$ cat config.mk
export PLATFORM = ihp-sg13g2
export DESIGN_NAME = layer_serializer
export DESIGN_NICKNAME = d
export VERILOG_FILES = /design/src/rtl/layer_serializer_pkg.sv /design/src/rtl/argmax_tracker.sv /design/src/rtl/layer_serializer.sv
export SDC_FILE = /design/constraint.sdc
export NUM_CORES = 1
export LEC_CHECK = 0
export ABC_AREA = 0
export BUFFER_PORTS_ARGS = -buffer_cell sg13g2_buf_2
export CAP_MARGIN = 20
export CELL_PAD_IN_SITES_DETAIL_PLACEMENT = 1
export CELL_PAD_IN_SITES_GLOBAL_PLACEMENT = 2
export CORE_UTILIZATION = 44
export DETAILED_ROUTE_END_ITERATION = 8
export PLACE_DENSITY = 0.94
export REMOVE_ABC_BUFFERS = 1
export SKIP_LAST_GASP = 1
export SLEW_MARGIN = 20
export SYNTH_ARGS = -nofsm -noshare
export SYNTH_HDL_FRONTEND = slang
export SYNTH_SLANG_ARGS = --single-unit
export TNS_END_PERCENT = 50
$ cat constraint.sdc
create_clock -name i_clk -period 24.7 [get_ports i_clk]
set_input_delay 0 -clock i_clk [delete_from_list [all_inputs] [get_ports i_clk]]
set_output_delay 0 -clock i_clk [all_outputs]
set_load 0.02 [all_outputs]
$ cat src/rtl/layer_serializer_pkg.sv
`default_nettype none
// ============================================================================
// Module   : layer_serializer_pkg
// Brief    : Shared state type and index-width helper for layer_serializer.
// Revision : 1.0
// ============================================================================
package layer_serializer_pkg;

    typedef enum logic [0:0] {
        COLLECT = 1'b0,
        SEND    = 1'b1
    } ser_state_t;

    function automatic int idx_width(input int n);
        return (n < 2) ? 1 : $clog2(n);
    endfunction

endpackage
`default_nettype wire

$ cat src/rtl/argmax_tracker.sv
`default_nettype none
// ============================================================================
// Module   : argmax_tracker
// Brief    : Running signed maximum over a serialized frame; ties keep the
//            lower index, result published one cycle after the last word.
// Revision : 1.0
// ============================================================================
module argmax_tracker
    import layer_serializer_pkg::*;
#(
    parameter int NUM_NEURON = 30,
    parameter int DATA_WIDTH = 16
) (
    input  logic                                 clk,
    input  logic                                 rst,
    input  logic                                 i_clear,
    input  logic                                 i_update,
    input  logic [DATA_WIDTH-1:0]                i_value,
    input  logic [idx_width(NUM_NEURON)-1:0]     i_index,
    input  logic                                 i_done,
    output logic [idx_width(NUM_NEURON)-1:0]     o_argmax,
    output logic                                 o_argmax_valid
);

    localparam int IDX_W = idx_width(NUM_NEURON);

    logic [DATA_WIDTH-1:0] r_max;
    logic [IDX_W-1:0]      r_max_idx;
    logic                  r_have;
    logic                  w_take;
    logic [IDX_W-1:0]      w_best_idx;

    // Strict greater-than keeps the earlier (lower) index on ties.
    assign w_take     = i_update && (!r_have || ($signed(i_value) > $signed(r_max)));
    assign w_best_idx = w_take ? i_index : r_max_idx;

    always_ff @(posedge clk or posedge rst) begin
        if (rst) begin
            r_max          <= '0;
            r_max_idx      <= '0;
            r_have         <= 1'b0;
            o_argmax       <= '0;
            o_argmax_valid <= 1'b0;
        end else begin
            o_argmax_valid <= 1'b0;
            if (i_clear) begin
                r_have <= 1'b0;
            end else if (i_update) begin
                if (w_take) begin
                    r_max     <= i_value;
                    r_max_idx <= i_index;
                    r_have    <= 1'b1;
                end
                if (i_done) begin
                    o_argmax       <= w_best_idx;
                    o_argmax_valid <= 1'b1;
                end
            end
        end
    end

endmodule
`default_nettype wire

$ cat src/rtl/layer_serializer.sv
`default_nettype none
// ============================================================================
// Module   : layer_serializer
// Brief    : Collects one word per neuron into a frame buffer, then streams
//            the frame in index order. LAYER_SERIALIZER_ARGMAX_EN adds argmax.
// Revision : 1.0
// ============================================================================
module layer_serializer
    import layer_serializer_pkg::*;
#(
    parameter int NUM_NEURON = 30,
    parameter int DATA_WIDTH = 16
) (
    input  logic                                 i_clk,
    input  logic                                 i_reset,
    input  logic [NUM_NEURON*DATA_WIDTH-1:0]     i_data,
    input  logic [NUM_NEURON-1:0]                i_data_valid,
    output logic [DATA_WIDTH-1:0]                o_data,
    output logic                                 o_data_valid,
    input  logic                                 i_data_ready,
    output logic                                 o_last,
    output logic                                 o_busy,
    output logic                                 o_overrun,
    output logic [idx_width(NUM_NEURON)-1:0]     o_argmax,
    output logic                                 o_argmax_valid
);

    localparam int               IDX_W      = idx_width(NUM_NEURON);
    localparam logic [IDX_W-1:0] C_LAST_IDX = IDX_W'(NUM_NEURON - 1);

    ser_state_t            r_state;
    logic [DATA_WIDTH-1:0] r_buf [NUM_NEURON];
    logic [NUM_NEURON-1:0] r_mask;
    logic [IDX_W-1:0]      r_idx;

    logic                  w_xfer;
    logic                  w_start;
    logic                  w_frame_done;
    logic [IDX_W-1:0]      w_idx_next;
    logic [DATA_WIDTH-1:0] w_first_word;

    assign w_xfer       = o_data_valid & i_data_ready;
    assign w_start      = (r_state == COLLECT) && (&(r_mask | i_data_valid));
    assign w_frame_done = w_xfer & o_last;
    assign w_idx_next   = r_idx + 1'b1;
    // Word 0 may arrive on the very edge that completes the frame.
    assign w_first_word = i_data_valid[0] ? i_data[DATA_WIDTH-1:0] : r_buf[0];

    always_ff @(posedge i_clk or posedge i_reset) begin
        if (i_reset) begin
            r_state      <= COLLECT;
            r_mask       <= '0;
            r_idx        <= '0;
            o_data       <= '0;
            o_data_valid <= 1'b0;
            o_last       <= 1'b0;
            o_busy       <= 1'b0;
            o_overrun    <= 1'b0;
            for (int k = 0; k < NUM_NEURON; k++) begin
                r_buf[k] <= '0;
            end
        end else begin
            case (r_state)
                COLLECT: begin
                    for (int k = 0; k < NUM_NEURON; k++) begin
                        if (i_data_valid[k]) begin
                            r_buf[k] <= i_data[k*DATA_WIDTH +: DATA_WIDTH];
                        end
                    end
                    if (|(i_data_valid & r_mask)) begin
                        o_overrun <= 1'b1;
                    end
                    if (w_start) begin
                        r_state      <= SEND;
                        r_mask       <= '0;
                        r_idx        <= '0;
                        o_data       <= w_first_word;
                        o_data_valid <= 1'b1;
                        o_last       <= 1'b0;
                        o_busy       <= 1'b1;
                    end else begin
                        r_mask <= r_mask | i_data_valid;
                    end
                end
                SEND: begin
                    // Buffer is frozen while sending; late words are dropped.
                    if (|i_data_valid) begin
                        o_overrun <= 1'b1;
                    end
                    if (w_frame_done) begin
                        r_state      <= COLLECT;
                        r_idx        <= '0;
                        o_data_valid <= 1'b0;
                        o_last       <= 1'b0;
                        o_busy       <= 1'b0;
                    end else if (w_xfer) begin
                        r_idx  <= w_idx_next;
                        o_data <= r_buf[w_idx_next];
                        o_last <= (w_idx_next == C_LAST_IDX);
                    end
                end
                default: r_state <= COLLECT;
            endcase
        end
    end

`ifdef LAYER_SERIALIZER_ARGMAX_EN
    argmax_tracker #(
        .NUM_NEURON (NUM_NEURON),
        .DATA_WIDTH (DATA_WIDTH)
    ) u_argmax (
        .clk            (i_clk),
        .rst            (i_reset),
        .i_clear        (w_start),
        .i_update       (w_xfer),
        .i_value        (o_data),
        .i_index        (r_idx),
        .i_done         (w_frame_done),
        .o_argmax       (o_argmax),
        .o_argmax_valid (o_argmax_valid)
    );
`else
    assign o_argmax       = '0;
    assign o_argmax_valid = 1'b0;
`endif

endmodule
`default_nettype wire

# --- Word-level counts from Yosys, hierarchy flattened ---
# Index checks and enable logic that the tools add are counted.
classes:
  addsub: 1
  order_cmp: 1
  n_eq_ne: 8
  muxes: 26
  bitwise: 6
  n_reduce_logical: 37
ops:
  columns: ["cell", "n"]
  rows:
  - ["16-bit two-way mux", 6]
  - ["16-bit binary-select mux with 5-bit select", 1]
  - ["2-bit AND reduction", 32]
  - ["30-bit OR reduction", 2]
  - ["16-bit case mux with 2 select lines", 1]
  - ["30-bit bitwise AND", 1]
  - ["30-bit two-way mux", 1]
  - ["30-bit bitwise OR", 1]
  - ["30-bit AND reduction", 1]
  - ["5-bit two-way mux", 3]
  - ["5-bit case mux with 2 select lines", 1]
  - ["1-bit two-way mux", 9]
  - ["2-bit by 1-bit != test with 1-bit output, second input constant", 4]
  - ["1-bit case mux with 2 select lines", 4]
  - ["6-bit >= comparator, second input constant", 1]
  - ["5-bit NOT with 6-bit output", 1]
  - ["5-bit by 1-bit adder with 5-bit output, second input constant", 1]
  - ["5-bit == test, second input constant", 1]
  - ["2-bit != test, second input constant", 2]
  - ["3-bit by 1-bit != test with 1-bit output, second input constant", 1]
  - ["3-bit AND reduction", 1]
  - ["1-bit bitwise AND", 2]
  - ["1-bit logical AND", 1]
  - ["1-bit NOT", 1]
word_totals:
  ff_bits: 535
  input_bits: 513
  out_inout_bits: 26
  wordCells: 116

# --- Depth between registers and ports, before layout ---
# Gate-level depths: netlist of run 1.
depth:
  ltp_word: 8
  ltp_mapped: 10
  ltp_nobuf: 7

# --- Worst setup path before layout of run 1 ---
# OpenSTA, ideal clock, no wires.
synth_timing:
  path_kind: "flip-flop to flip-flop"
  startpoint: "reg r_idx[2]"
  endpoint: "reg o_data[10]"
  setup_time_ns: 0.119
  arrival_ns: 1.135
  required_ns: 24.581
  setup_slack_ns: 23.446
  path_stages_with_launch: 11
  path_buffers: 3
  synth_period_minus_slack_ns: 1.254
  cell_sequence: "dfrbpq_1 > buf_16 > nand3_1 > buf_4 > or2_1 > xnor2_1 > buf_8 > a21oi_2 > nand3_1 > a21o_1 > a21o_1"
synth_via:
  elab_chain_len: 8
synth_rtl:
  columns: ["element", "line_no", "text"]
  rows:
  - ["start, declared", "layer_serializer.sv:34", "logic [IDX_W-1:0] r_idx;"]
  - ["start signal, assigned", "layer_serializer.sv:97", "r_idx <= w_idx_next;"]
  - ["5-bit by 1-bit adder with 5-bit output", "layer_serializer.sv:45", "assign w_idx_next = r_idx + 1'b1;"]
  - ["5-bit NOT with 6-bit output (implied by the code)", "layer_serializer.sv:98", "o_data <= r_buf[w_idx_next];"]
  - ["16-bit binary-select mux with 5-bit select", "layer_serializer.sv:98", null]
  - ["16-bit two-way mux (implied by the code) (2 in series)", "layer_serializer.sv:98", null]
  - ["16-bit two-way mux", "layer_serializer.sv:96", "end else if (w_xfer) begin"]
  - ["16-bit two-way mux", "layer_serializer.sv:90", "if (w_frame_done) begin"]
  - ["16-bit case mux with 2 select lines", "layer_serializer.sv:63", "case (r_state)"]
  - ["end signal, assigned", "layer_serializer.sv:77", "o_data <= w_first_word;"]
  - ["end signal, assigned", "layer_serializer.sv:98", null]
  - ["end, declared", "layer_serializer.sv:18", "output logic [DATA_WIDTH-1:0] o_data,"]
# No other way between the ends. The select of a mux whose other input is x is not followed.
# A chain may end at the register's enable or synchronous reset.

# --- Worst setup path after layout of run 1 ---
layout_timing:
  startpoint: "reg r_idx[0]"
  endpoint: "reg o_data[14]"
# The elaborated chain is that of the path after synthesis.

==> results.md, run 1 <==
- The clock-pin slew of the registers on the worst-case setup and hold paths is 0.03 ns.
- The cell occurring most often along the worst timing path is sg13g2_buf_1.
- The total of max-cap violations is 0.
- The area growth from synthesis to final layout is 37.2%.
- The number of antenna violations at the first check in global routing came to 1.
- The die boundary height is 359 um.
- The largest total area in the synthesized netlist belongs to sg13g2_dfrbpq_1.
- The startpoint of the worst register-to-register path is r_idx[0].
- The core region is 104,000 um2.
- The share of the core filled with cells is 0.609.
- Power spread over the standard cell area amounts to approximately 63 nW/um2.
- The type of element capturing the critical path is a flip-flop.
- The largest net degree at the start of global routing is 17.
- Summed over all nets, the half-perimeter wirelength after detailed placement is 105,000 um.
- The finished cells cover 63,300 um2.
- The initial cell density of the core is 0.444.
- The cell with the largest stage delay on the worst path is sg13g2_buf_1.
- The count of cell types in the netlist is 37.
- In the routed design, unresolved DRC markers number 0.
- Timing would allow up to 293 MHz.
- The antenna violation net count after detailed routing is 0.
- The routed layout has approximately 22,000 vias.
- For this floorplan the total number of well-tap instances is 0.
- The port buffer count is about 530.
- Of the cells placed in the final design, the portion with a size suffix greater than 1 is 0.213.
- The number of I/O pins is 539.
- The quantity of gates resized following cts is 0.
- The wire length of the first global-routing pass is between 200,000 and 250,000 um.
- The startpoint of the worst setup timing path is r_idx[0].
- The final max-slew violation count is 0.
- The number of buffers added to fix hold violations after cts is 490.
- The average size of a mapped cell is 25.2 um2.
- The worst vdd rail ir drop is 3810 uV.
- The arrival time of data at the critical path endpoint is 3.63 ns.
- The clock insertion delay at the later pin of the skew report is 0.35 ns.
- The number of warnings issued by yosys is 1.
- Global routing finished with a remaining overflow of 0.
- TritonCTS built the clock tree.
- The global routing usage summed across all routing layers is 0.163.
- Of the total power, the share spent switching nets is 0.261.
- The leakage power is 2880 nW.
- The wire length the detailed router placed on Metal2 is 84,900 um.
- The signal on the critical path passes through buf_1, buf_1, buf_1, buf_1, buf_1, buf_1, mux4_1, mux2_1, nor3_1, nor2_1, nand4_1, a22oi_1.
- Of the synthesized area, sequential elements account for 0.568.
- Prior to clock tree synthesis, the placed netlist has a worst setup slack of 21.41 ns.
- In the final layout, the multi-input gates occupy 18,000 um2.
- The via count of the first global-routing pass is 22,600.
- The number of clock buffers added by TritonCTS is 84.
- The worst-case headroom to the max-slew limit is 0.734.
- The commonest cells after synthesis are 541 x sg13g2_mux2_1, 535 x sg13g2_dfrbpq_1, 130 x sg13g2_nor2_1.
- The share of total power dissipated in sequential elements is 0.495.
- Row generation in the floorplan step produced 85 rows.
- The H-tree was split into 4 levels.
- Summed over all failing endpoints, the final setup total negative slack is 0 ns.
- Setup slack on the critical path of the routed design comes to 21.28 ns.
- The worst setup path is of the flip-flop to flip-flop kind.
- The proportion of power drawn by combinational gates is 0.288.
- The highest metal layer carrying signal wires in the routed design is Metal5.
- After detailed placement, the total cell area comes to 50,900 um2.
- The transition time of the tightest slew-check pin is 0.668 ns.
- The most used flip-flop cell after synthesis is sg13g2_dfrbpq_1.
- The total of fill cells in the finished design is about 5,700.
- The internal power consumption is 2.96 mW.
- The violation count after the first detailed-routing iteration is 1,810.
- In the post-synthesis netlist, the cell with the most instances is sg13g2_mux2_1.
- The worst endpoint required time is 24.91 ns.
- The number of buffers inserted to repair setup after CTS is 0.
- The final reports fail on max-fanout violations.
- The clock drives 535 sinks.
- The area fraction of the dominant cell type after synthesis is 0.568.
- For this run, the post-layout net count is 3,545.
- Setup repair after global routing left no endpoint under its margin.
- The routed length on Metal3 is 71,500 um.
- The instance count of the mapped netlist is 1,830.
- The number of search-and-repair iterations in the first detailed-routing pass is 8.
- The share of the clock period used by the worst path is 0.138.
- In this run the horizontal extent of the chip is 359 um.
- The largest driver fanout on the critical path is 8.
- The startpoint of the tightest hold check path is i_data_valid[2].
- The total count of hold-check failures in the final report is 0.
- After detailed routing, the average wire length per cell comes to 54.5 um.
- Clock skew on the completed layout was measured at 0.0124 ns.
- Summed over all nets, the switching power comes to between 1 and 1.5 mW.
- For this run, the slowest stage of the critical path takes between 0.3 and 0.4 ns.
- Yosys attributes the largest share of cell area to sg13g2_dfrbpq_1 57%, sg13g2_mux2_1 21%, sg13g2_mux4_1 7.7%.
- The maximum root-to-sink buffer count is 3.
- The flip-flop and latch count after synthesis is 535.
- The sequential cell area is 26,200 um2.
- The wire length on Metal4 is around 8500 um.
- The area enclosed by the die boundary is around 130,000 um2.
- The number of failing setup endpoints in the final timing report is 0.
- STA classifies the critical path startpoint as a flip-flop.
- The run finished, with violations left.
- The classification of the worst-slack hold path is primary input to flip-flop.
- The mean number of vias per cell is 7.19.
- The total standard cell area after synthesis is 46,100 um2.
- For the finished layout, the period the worst path requires is 3.42 ns.
- The aggregate routed wire length is 166,000 um.
- The number of max-fanout violations in the final report came to 1.
- Clock tree synthesis selected as its root buffer the cell sg13g2_buf_16.
- The global placement routability congestion is 0.599.
- The share of total power dissipated in the clock network is 0.217.
[placed cells by master (no fill, tap or decap), types with 5 or more instances in the layout]
| master | instances |
|---|---|
| sg13g2_inv_1 | 18 |
| sg13g2_nand2b_1 | 13 |
| sg13g2_nor4_2 | 5 |
| sg13g2_xnor2_1 | 5 |
| sg13g2_nor2b_1 | 33 |
| sg13g2_mux2_1 | 541 |
| sg13g2_mux4_1 | 93 |
| sg13g2_a21oi_1 | 44 |
| sg13g2_a221oi_1 | 18 |
| sg13g2_nor4_1 | 9 |
| sg13g2_or2_1 | 11 |
| sg13g2_a22oi_1 | 33 |
| sg13g2_buf_1 | 236 |
| sg13g2_nand3_1 | 24 |
| sg13g2_o21ai_1 | 44 |
| sg13g2_nand2_1 | 41 |
| sg13g2_nor3_1 | 9 |
| sg13g2_dlygate4sd3_1 | 490 |
| sg13g2_nand4_1 | 15 |
| sg13g2_and3_1 | 6 |
| sg13g2_a21o_1 | 22 |
| sg13g2_buf_2 | 532 |
| sg13g2_tielo | 6 |
| sg13g2_nor2_1 | 130 |
| sg13g2_buf_16 | 97 |
| sg13g2_and2_1 | 16 |
| sg13g2_dfrbpq_1 | 535 |
| sg13g2_a21oi_2 | 7 |
[worst max-delay path, delay by kind of cell (launching register included)]
kind / cells / cell delay, ns
buf+inv: 6 / 2.10
simple gates: 3 / 0.38
mux: 2 / 0.52
compound gates: 1 / 0.06
flops: 1 / 0.22
[logic make-up after synthesis]
kind of cell,after synthesis,share of synthesized area
buffers and inverters,167,0.0420
xor gates and xnor gates,5,0.00157
and+or+nand+nor,320,0.0597
DFF,535,0.568
other,1,0.000157
AOI/OAI and AO/OA,168,0.0390
muxes,634,0.290
[routing by layer]
layer,up-vias,GRT usage
Metal5,-,0.00275
Metal2,11300,0.404
Metal3,944,0.250
Metal1,9623,-
Metal4,26,0.0115
[final timing paths]
kind / end / slack (ns) / cells past startpoint
min reg2reg: o_overrun / 0.29 / 1
min: r_mask[2] / 0.06 / 4
min in group asynchronous: r_buf[334] / 0.39 / 3
max reg2reg: o_data[14] / 21.28 / 12
max in group asynchronous: r_buf[362] / 22.06 / 13
max: o_data[14] / 21.28 / 12
[sequential cells by signal, summed over array words and instances, names as in the netlist]
| signal | count |
|---|---|
| o_overrun | 1 |
| r_mask | 30 |
| r_idx | 5 |
| o_last | 1 |
| o_data | 16 |
| r_buf | 480 |
| o_busy | 1 |
| r_state | 1 |
[through the flow]
stage               instances  total power [mW]  hold slack (ns)
floorplan                1688              2.81           0.0956
global placement         2456              2.94            0.174
detailed placement       2456              2.98            0.177
CTS                      3044              3.91          0.00841
global route             3044              4.11          0.00897
finish                   3045              4.01           0.0580
[power by group through the flow]
| stage | sequential [mW] | combinational [mW] | clock [mW] |
|---|---|---|---|
| floorplan | 1.96 | 0.847 | 0 |
| global placement | 1.94 | 1.00 | 0 |
| detailed placement | 1.95 | 1.03 | 0 |
| CTS | 1.95 | 1.11 | 0.849 |
| global route | 2.00 | 1.22 | 0.895 |
| finish | 1.98 | 1.15 | 0.871 |
[cell type report]
| cell class | count | area share |
|---|---|---|
| Tie cell | 6 | 0.000688 |
| Inverter | 20 | 0.00192 |
| Antenna cell | 1 | 0.0000860 |
| Multi-Input combinational cell | 1127 | 0.284 |
| Sequential cell | 535 | 0.414 |
| Clock inverter | 1 | 0.0000860 |
| Clock buffer | 97 | 0.0695 |
| Timing Repair Buffer | 1258 | 0.230 |
Note: power is estimated with default switching activity, not from simulation.
==> inputs of run 2 (changes only) <==
--- a/config.mk
+++ b/config.mk
@@ -10,9 +10,9 @@
 export CAP_MARGIN = 20
 export CELL_PAD_IN_SITES_DETAIL_PLACEMENT = 1
 export CELL_PAD_IN_SITES_GLOBAL_PLACEMENT = 2
-export CORE_UTILIZATION = 44
+export CORE_UTILIZATION = 41
 export DETAILED_ROUTE_END_ITERATION = 8
-export PLACE_DENSITY = 0.94
+export PLACE_DENSITY = 0.89
 export REMOVE_ABC_BUFFERS = 1
 export SKIP_LAST_GASP = 1
 export SLEW_MARGIN = 20
==> constraint.sdc (replaced) <==
create_clock -name i_clk -period 3.5 [get_ports i_clk]
set_input_delay 0 -clock i_clk [delete_from_list [all_inputs] [get_ports i_clk]]
set_output_delay 0 -clock i_clk [all_outputs]
set_load 0.02 [all_outputs]
==> run 2 against run 1 <==
The flow still finishes with violations (max-fanout violations). Combinational power grew to 7.1 times the previous value. Clock-buffer cell count is the same. Sequential power grew to 7.0 times the previous value. Utilization shrank 4.0 points. Clock skew grew 0.0073 ns. Non-clock buffer count grew 5.
==> results.md, run 2 (synthesized netlist as in run 1, its figures left out) <==
- Of the available clock period, the critical path in the final layout requires 0.720.
- The number of buffers inserted to repair setup after CTS is 0.
- The number of buffers added by the clock tree synthesis step is 84.
- Of the total power, the share spent switching nets is 0.261.
- Leaving out fill and tap cells, the most frequent cells in the layout are 541 x sg13g2_mux2_1, 535 x sg13g2_dfrbpq_1, 534 x sg13g2_buf_2, 493 x sg13g2_dlygate4sd3_1, 236 x sg13g2_buf_1.
- The critical path goes through buf_1, buf_1, buf_1, buf_1, buf_1, mux4_1, mux2_1, o21ai_1, or2_1, o21ai_1.
- The number of failing setup endpoints in the final timing report is 0.
- After clock tree synthesis, the clock-pin slew on the worst setup and hold paths is 0.03 ns.
- The number of max-fanout violations in the final report is 1.
- Cell internal power was estimated by the tool at 20.9 mW.
- Max-cap violations in this run came to 0.
- The clock tree synthesis step divided the H-tree into 4 levels.
- The classification of the worst-slack hold path is primary input to flip-flop.
- The final max-slew violation count is 0.
- Across the VDD grid, the largest voltage drop is 5010 uV.
- For this block, the routed nets add up to 162,000 um of wire.
- The post-route clock skew is 0.0196 ns.
- The flip-flop count of the largest register, all copies and words added is 480.
- The arrival time of data at the critical path endpoint is 2.73 ns.
- The dominant delay contributor by cell family on the critical path is buffers and inverters.
- Dividing the detail-routed via count by the number of cells gives 7.18.
- The initial cell density of the core is 0.414.
- The core outline area is 111,000 um2.
- The element type at the critical path start is a flip-flop.
- The detailed placement HPWL is 107,000 um.
- The clock passes through at most 3 buffers.
- The fmax is 397 MHz.
- The count of vias placed by the detailed router is 21,900.
- The analysis attributes to cell leakage a power of ~3300 nW.
- For this run, the slowest stage of the critical path takes 0.30 ns.
- The Metal2 capacity usage during global routing is 0.401.
- The area growth from synthesis to layout is 37.4%.
- The total count of hold-check failures in the final report is 0.
- The number of antenna violations at the first check in global routing is 2.
- The aggregate global routing overflow is 0.
- The register-to-register path setup slack is between 0.9 and 1 ns.
- The floorplan step defined a die boundary enclosing between 100,000 and 150,000 um2.
- For this run, the post-layout net count is 3,550.
- The antenna violation net count after detailed routing is 0.
- Power spread over the standard cell area amounts to ~450 nW/um2.
- The port buffer count is ~530.
- The design draws 28.3 mW.
- The quantity of gates resized following cts is 0.
- After the first detailed-routing iteration, the DRC count stood at 1,926.
- The most common cell after layout, fill and taps aside is sg13g2_mux2_1.
- The share of total power dissipated in combinational logic is 0.289.
- At the end of routability-driven placement, the weighted congestion stood at 0.573.
- The layer carrying the most global-route usage is Metal2.
- In the final layout, the share of cells above drive strength 1 is 0.213.
- Setup repair after global routing left no endpoint under its margin.
- The number of buffers and inverters on the critical path is 5.
- The worst endpoint required time is 3.71 ns.
- The most flop-heavy register is r_buf.
- Along the worst path, the maximum fanout reaches 8.
- For the worst-skew pair, the clock arrives at the later sink with an insertion delay of 0.35 ns.
- Subtracting the final worst setup slack from the clock period gives around 2.5 ns.
- For this design, the sink count on the clock tree is 535.
- The critical path is of the flip-flop to flip-flop type.
- The post-route DRC violation count is 0.
- In the final timing run, aggregate negative setup slack is 0 ns.
- The transition time of the tightest slew-check pin is 0.732 ns.
- In this run the power spent charging and discharging nets is 7.38 mW.
- For this design, the slowest cell found on the critical path is sg13g2_buf_1.
- The largest registers in the layout are r_buf (480), r_mask (30), o_data (16).
- In the global route stage, Metal3 resource usage came out at 0.207.
- The first global-routing pass estimated around 220,000 um of wire.
- STA classifies the critical path endpoint as a flip-flop.
- The share of total power dissipated in sequential elements is 0.493.
- The tapcell count is 0.
- The number of search-and-repair iterations in the first detailed-routing pass is 5.
- The via count of the first global-routing pass came to 22,600.
- TritonCTS built the clock tree.
- The number of I/O pins is around 540.
- The cell sitting at the root of the clock tree is a sg13g2_buf_16.
- For this run, the total global-route usage over all layers was measured as 0.151.
- The die boundary height is around 370 um.
- Among the stages of the critical path, the cell type that occurs most often is sg13g2_buf_1.
- The antenna diode instance count is 0.
- The worst-case headroom to the max-slew limit is 0.708.
- The largest net degree at the start of global routing is 17.
- The run finished, with violations left.
- After detailed routing, the average wire length per cell comes to about 53 um.
- The clock network fraction of design power is 0.218.
- After floorplanning, the core was divided into 88 placement rows.
- The global routing Metal4 resource utilization is 0.0168.
- The checks that failed: max-fanout violations.
- The x dimension of the die is 370 um.
[run 2: final timing paths]
path	cells after the start	start	end
worst max-delay path	10	r_idx[1]	o_data[12]
worst min-delay path	5	i_data_valid[8]	o_overrun
worst max register to register	10	r_idx[1]	o_data[12]
worst min register to register	1	o_overrun	o_overrun
max in group asynchronous	7	i_reset	r_buf[383]
min in group asynchronous	3	i_reset	r_buf[323]
[run 2: worst register-to-register path, stage by stage (launching register included)]
cell and delay, ns:
sg13g2_dfrbpq_1 0.26, sg13g2_buf_1 0.27, sg13g2_buf_1 0.25, sg13g2_buf_1 0.28
sg13g2_buf_1 0.30, sg13g2_buf_1 0.31, sg13g2_mux4_1 0.30, sg13g2_mux2_1 0.15
sg13g2_o21ai_1 0.13, sg13g2_or2_1 0.10, sg13g2_o21ai_1 0.05
[run 2: power groups by stage]
stage	sequential, mW	combinational [mW]	clock [mW]
2_1_floorplan	13.8	5.98	0
3_3_place_gp	13.6	7.20	0
3_5_place_dp	13.7	7.41	0
4_1_cts	13.7	7.84	6.00
5_1_grt	14.1	8.65	6.36
6_report	13.9	8.16	6.17
[run 2: final cells by class]
type	instances	area (um2)
Fill cell	6355	48100
Sequential cell	535	26200
Multi-Input combinational cell	1127	18000
Inverter	20	122
Clock buffer	97	4400
Clock inverter	1	5.44
Timing Repair Buffer	1263	14600
Tie cell	6	43.5
[run 2: what timing repair did]
item / in CTS / in global routing
setup endpoints to repair: 0 / 0
hold buffers: 488 / 5
hold endpoints to repair: 492 / 5
[run 2: stage by stage]
step	hold WS, ns	utilization	cell area [um2]	instances	setup WS (ns)
2_1_floorplan	0.0956	-	44400	1688	-5.69
3_3_place_gp	0.175	0.457	50900	2458	1.20
3_5_place_dp	0.188	0.457	50900	2458	1.07
4_1_cts	0.00355	0.568	63300	3044	1.01
5_1_grt	0.0107	0.569	63400	3049	0.929
6_report	0.0348	0.569	63400	3049	0.981
[run 2: layer usage]
layer / wire [um] / vias to the layer above
Metal5: 101 / -
Metal4: 10900 / 15
Metal3: 63200 / 981
Metal2: 88200 / 11300
Metal1: - / 9618
==> inputs of run 3 (changes only) <==
--- a/config.mk
+++ b/config.mk
@@ -10,9 +10,9 @@
 export CAP_MARGIN = 20
 export CELL_PAD_IN_SITES_DETAIL_PLACEMENT = 1
 export CELL_PAD_IN_SITES_GLOBAL_PLACEMENT = 2
-export CORE_UTILIZATION = 41
+export CORE_UTILIZATION = 37
 export DETAILED_ROUTE_END_ITERATION = 8
-export PLACE_DENSITY = 0.89
+export PLACE_DENSITY = 0.85
 export REMOVE_ABC_BUFFERS = 1
 export SKIP_LAST_GASP = 1
 export SLEW_MARGIN = 20
==> constraint.sdc (replaced) <==
create_clock -name i_clk -period 2.1 [get_ports i_clk]
set_input_delay 0 -clock i_clk [delete_from_list [all_inputs] [get_ports i_clk]]
set_output_delay 0 -clock i_clk [all_outputs]
set_load 0.02 [all_outputs]
==> run 3 against run 2 <==
The flow still finishes with violations (max-fanout violations). Worst hold slack improved by 0.019 ns. Non-clock buffer count rose by 53. Critical path depth fell by 1. Utilization fell by 5.2 points. Die area rose by 9.8%. Sequential share of layout area fell by 0.44 points. Clock power rose by 64%. First-iteration DRC count fell by 19%. Total power rose by 66%. Critical path type is now primary input to flip-flop.
==> results.md, run 3 (synthesized netlist as in run 1, its figures left out) <==
- The power density over the cells is 734 nW/um2.
- The net switching fraction of the power is 0.256.
- The fraction of final layout cells sized beyond drive strength 1 is 0.230.
- The initial cell density of the core is 0.372.
- Cell internal power was estimated by the tool at 35.0 mW.
- Summed over all nets, the switching power comes to 12.0 mW.
- The type of element capturing the critical path is a flip-flop.
- The capture endpoint of the worst hold path is r_mask[28].
- The wire length of the first global-routing pass is 219,000 um.
- In this run the critical register-to-register path is captured at o_overrun.
- After detailed routing, the number of remaining DRC violations is 0.
- The largest driver fanout on the critical path is 4.
- The number of antenna violations at the first check in global routing is 0.
- The flip-flop count of the largest register, all copies and words added is 480.
- The detail route stage leaves a number of antenna-violating nets equal to 0.
- Entering global routing, the biggest net connects 17 pins.
- The flow ran to the end, but the final reports show violations.
- The startpoint of the tightest hold check path is i_data_valid[28].
- The die boundary height is 388 um.
- The worst endpoint required time is 2.33 ns.
- Prior to clock tree synthesis, the placed netlist has a worst setup slack of 0.248 ns.
- The aggregate routed wire length is 160,000 um.
- The total power after layout is 47.0 mW.
- The worst setup path is launched from a primary input.
- The critical path is of the primary input to flip-flop type.
- Across the run, the number of max-cap violations was 0.
- The violation count after the first detailed-routing iteration is 1,558.
- The number of buffers added by the clock tree synthesis step is between 80 and 90.
- Once placement finished, the instance area stood at around 52,000 um2.
- The detail-routed net length per standard cell is 51.5 um.
- The tapcell count is 0.
- The global routing usage summed across all routing layers is 0.134.
- The total count of hold-check failures in the final report was 0.
- The checks that failed: max-fanout violations.
- The classification of the worst-slack hold path is primary input to flip-flop.
- For the finished layout, the period the worst path requires is approximately 2.0 ns.
- The post-route clock skew is about 0.026 ns.
- The via count of the first global-routing pass is 22,600.
- The top cell types in the final layout, fill and taps aside, are 584 x sg13g2_buf_2, 541 x sg13g2_mux2_1, 534 x sg13g2_dfrbpq_1, 494 x sg13g2_dlygate4sd3_1, 224 x sg13g2_buf_1.
- During I/O placement, the number of pins put on the boundary was 539.
- The number of failing setup endpoints in the final timing report is 0.
- Of the total power, registers draw 0.491.
- The x dimension of the die is 388 um.
- The worst register-to-register path begins at r_state.
- Counting every sink on the clock net gives between 500 and 600.
- The proportion of power drawn by combinational gates is 0.293.
- The share of the clock period used by the worst path is 0.962.
- The worst register-to-register path has a setup slack of roughly 0.16 ns.
- The detailed placement HPWL is 110,000 um.
- The antenna diode instance count is 0.
- The final max-slew violation count is 0.
- Across the VDD grid, the largest voltage drop is ~15,000 uV.
- The clock tree root buffer cell is sg13g2_buf_16.
- The port buffer count is 532.
- Setup repair after global routing left no endpoint under its margin.
- CTS built an H-tree with a depth of 4.
- The pre-antenna-repair detailed-routing pass consisted of 5 iterations.
- The maximum root-to-sink buffer count is 3.
- The global placement routability congestion is 0.587.
- The clock reaches the later pin of the worst-skew pair after about 0.35 ns.
- After routing the design area is about 64,000 um2.
- The number of placement rows is 93.
- The worst reg-to-reg path cell count is 8.
- TritonCTS built the clock tree.
- Counting instances, the worst hold path has a depth of 4.
- The clock network fraction of design power is 0.216.
- The arrival time of data at the critical path endpoint is 2.25 ns.
- After clock tree synthesis, the setup repair step added 0 buffers.
- Clock-pin slew was measured on the worst setup and hold paths at 0.03 ns.
- The count of vias placed by the detailed router is 21,400.
- The aggregate global routing overflow is 0.
- In this run the standard cell core region covers 124,000 um2.
- For the pin with the worst max-slew slack, the measured transition is about 0.75 ns.
- The mean number of vias per cell is 6.91.
- The area enclosed by the die boundary is 151,000 um2.
- The leakage power is 4090 nW.
- The fmax is 495 MHz.
- The area growth from synthesis to layout is 38.9%.
- The most common cell after layout, fill and taps aside is sg13g2_buf_2.
- Setup slack on the critical path of the routed design comes to about 0.08 ns.
- The final layout contains ~3,600 nets.
- The largest registers in the layout are r_buf (480), r_mask (30), o_data (16).
- The worst-case headroom to the max-slew limit is 0.702.
- The number of max-fanout violations in the final report is 1.
- The most flop-heavy register is r_buf.
[run 3: cell types whose count changed in the layout (fill, tap and decap cells not counted), sizes merged]
cell         previous run  this run
buf                   867       919
dlygate4sd3           493       494
[run 3: worst max-delay path by stage]
stage | slack (ns) | startpoint | depth (start not counted) | to
after floorplan | -7.09 | i_reset | 1 | o_busy
after detailed placement | 0.25 | r_idx[0] | 8 | o_data[4]
after CTS | 0.14 | r_state | 8 | o_overrun
after global routing | 0.07 | r_state | 8 | o_overrun
after global placement | 0.27 | r_idx[0] | 8 | o_data[4]
final | 0.08 | i_data_valid[5] | 9 | o_overrun
[run 3: power by group through the flow]
stage               registers [mW]  clock network, mW  logic [mW]
floorplan                     23.0                  0        9.55
global placement              22.7                  0        12.5
detailed placement            22.8                  0        12.7
CTS                           22.8               10.0        13.4
global route                  23.4               10.5        14.6
finish                        23.1               10.1        13.8
[run 3: timing repair]
item,CTS,global route
endpoints found under the hold margin,496,2
hold buffers,492,2
gates resized for setup,0,2
endpoints found under the setup margin,0,1
[run 3: area by class of cell]
cell class / instances / area (um2)
fill: 7340 / 60000
sequential: 535 / 26200
clock buffer: 97 / 4400
multi-input combinational: 1127 / 18000
inverter: 20 / 122
clock inverter: 1 / 5.44
timing repair buffer: 1316 / 15300
tie: 6 / 43.5
[run 3: critical path: stages]
cell	delay (ns)
sg13g2_dlygate4sd3_1	0.40
sg13g2_buf_2	0.13
sg13g2_nor4_1	0.18
sg13g2_dlygate4sd3_1	0.42
sg13g2_nand4_1	0.12
sg13g2_dlygate4sd3_1	0.44
sg13g2_o21ai_1	0.11
sg13g2_dlygate4sd3_1	0.41
sg13g2_nand2b_1	0.05
[run 3: metrics by stage]
stage / std cells / util / hold slack (ns) / setup TNS, ns
floorplan: 1688 / - / 0.0956 / -3854.31
global placement: 2510 / 0.416 / 0.168 / 0
detailed placement: 2510 / 0.416 / 0.176 / 0
CTS: 3100 / 0.516 / 0.0139 / 0
global route: 3102 / 0.517 / 0.00423 / 0
finish: 3102 / 0.517 / 0.0534 / 0
[run 3: routing by layer]
| layer | vias to the layer above | routed length (um) | share of wire | GRT usage |
|---|---|---|---|---|
| Metal5 | - | 0 | 0 | 0 |
| Metal4 | 0 | 7540 | 0.047 | 0.0103 |
| Metal3 | 738 | 66000 | 0.41 | 0.199 |
| Metal2 | 11000 | 86300 | 0.54 | 0.342 |
| Metal1 | 9749 | - | - | - |
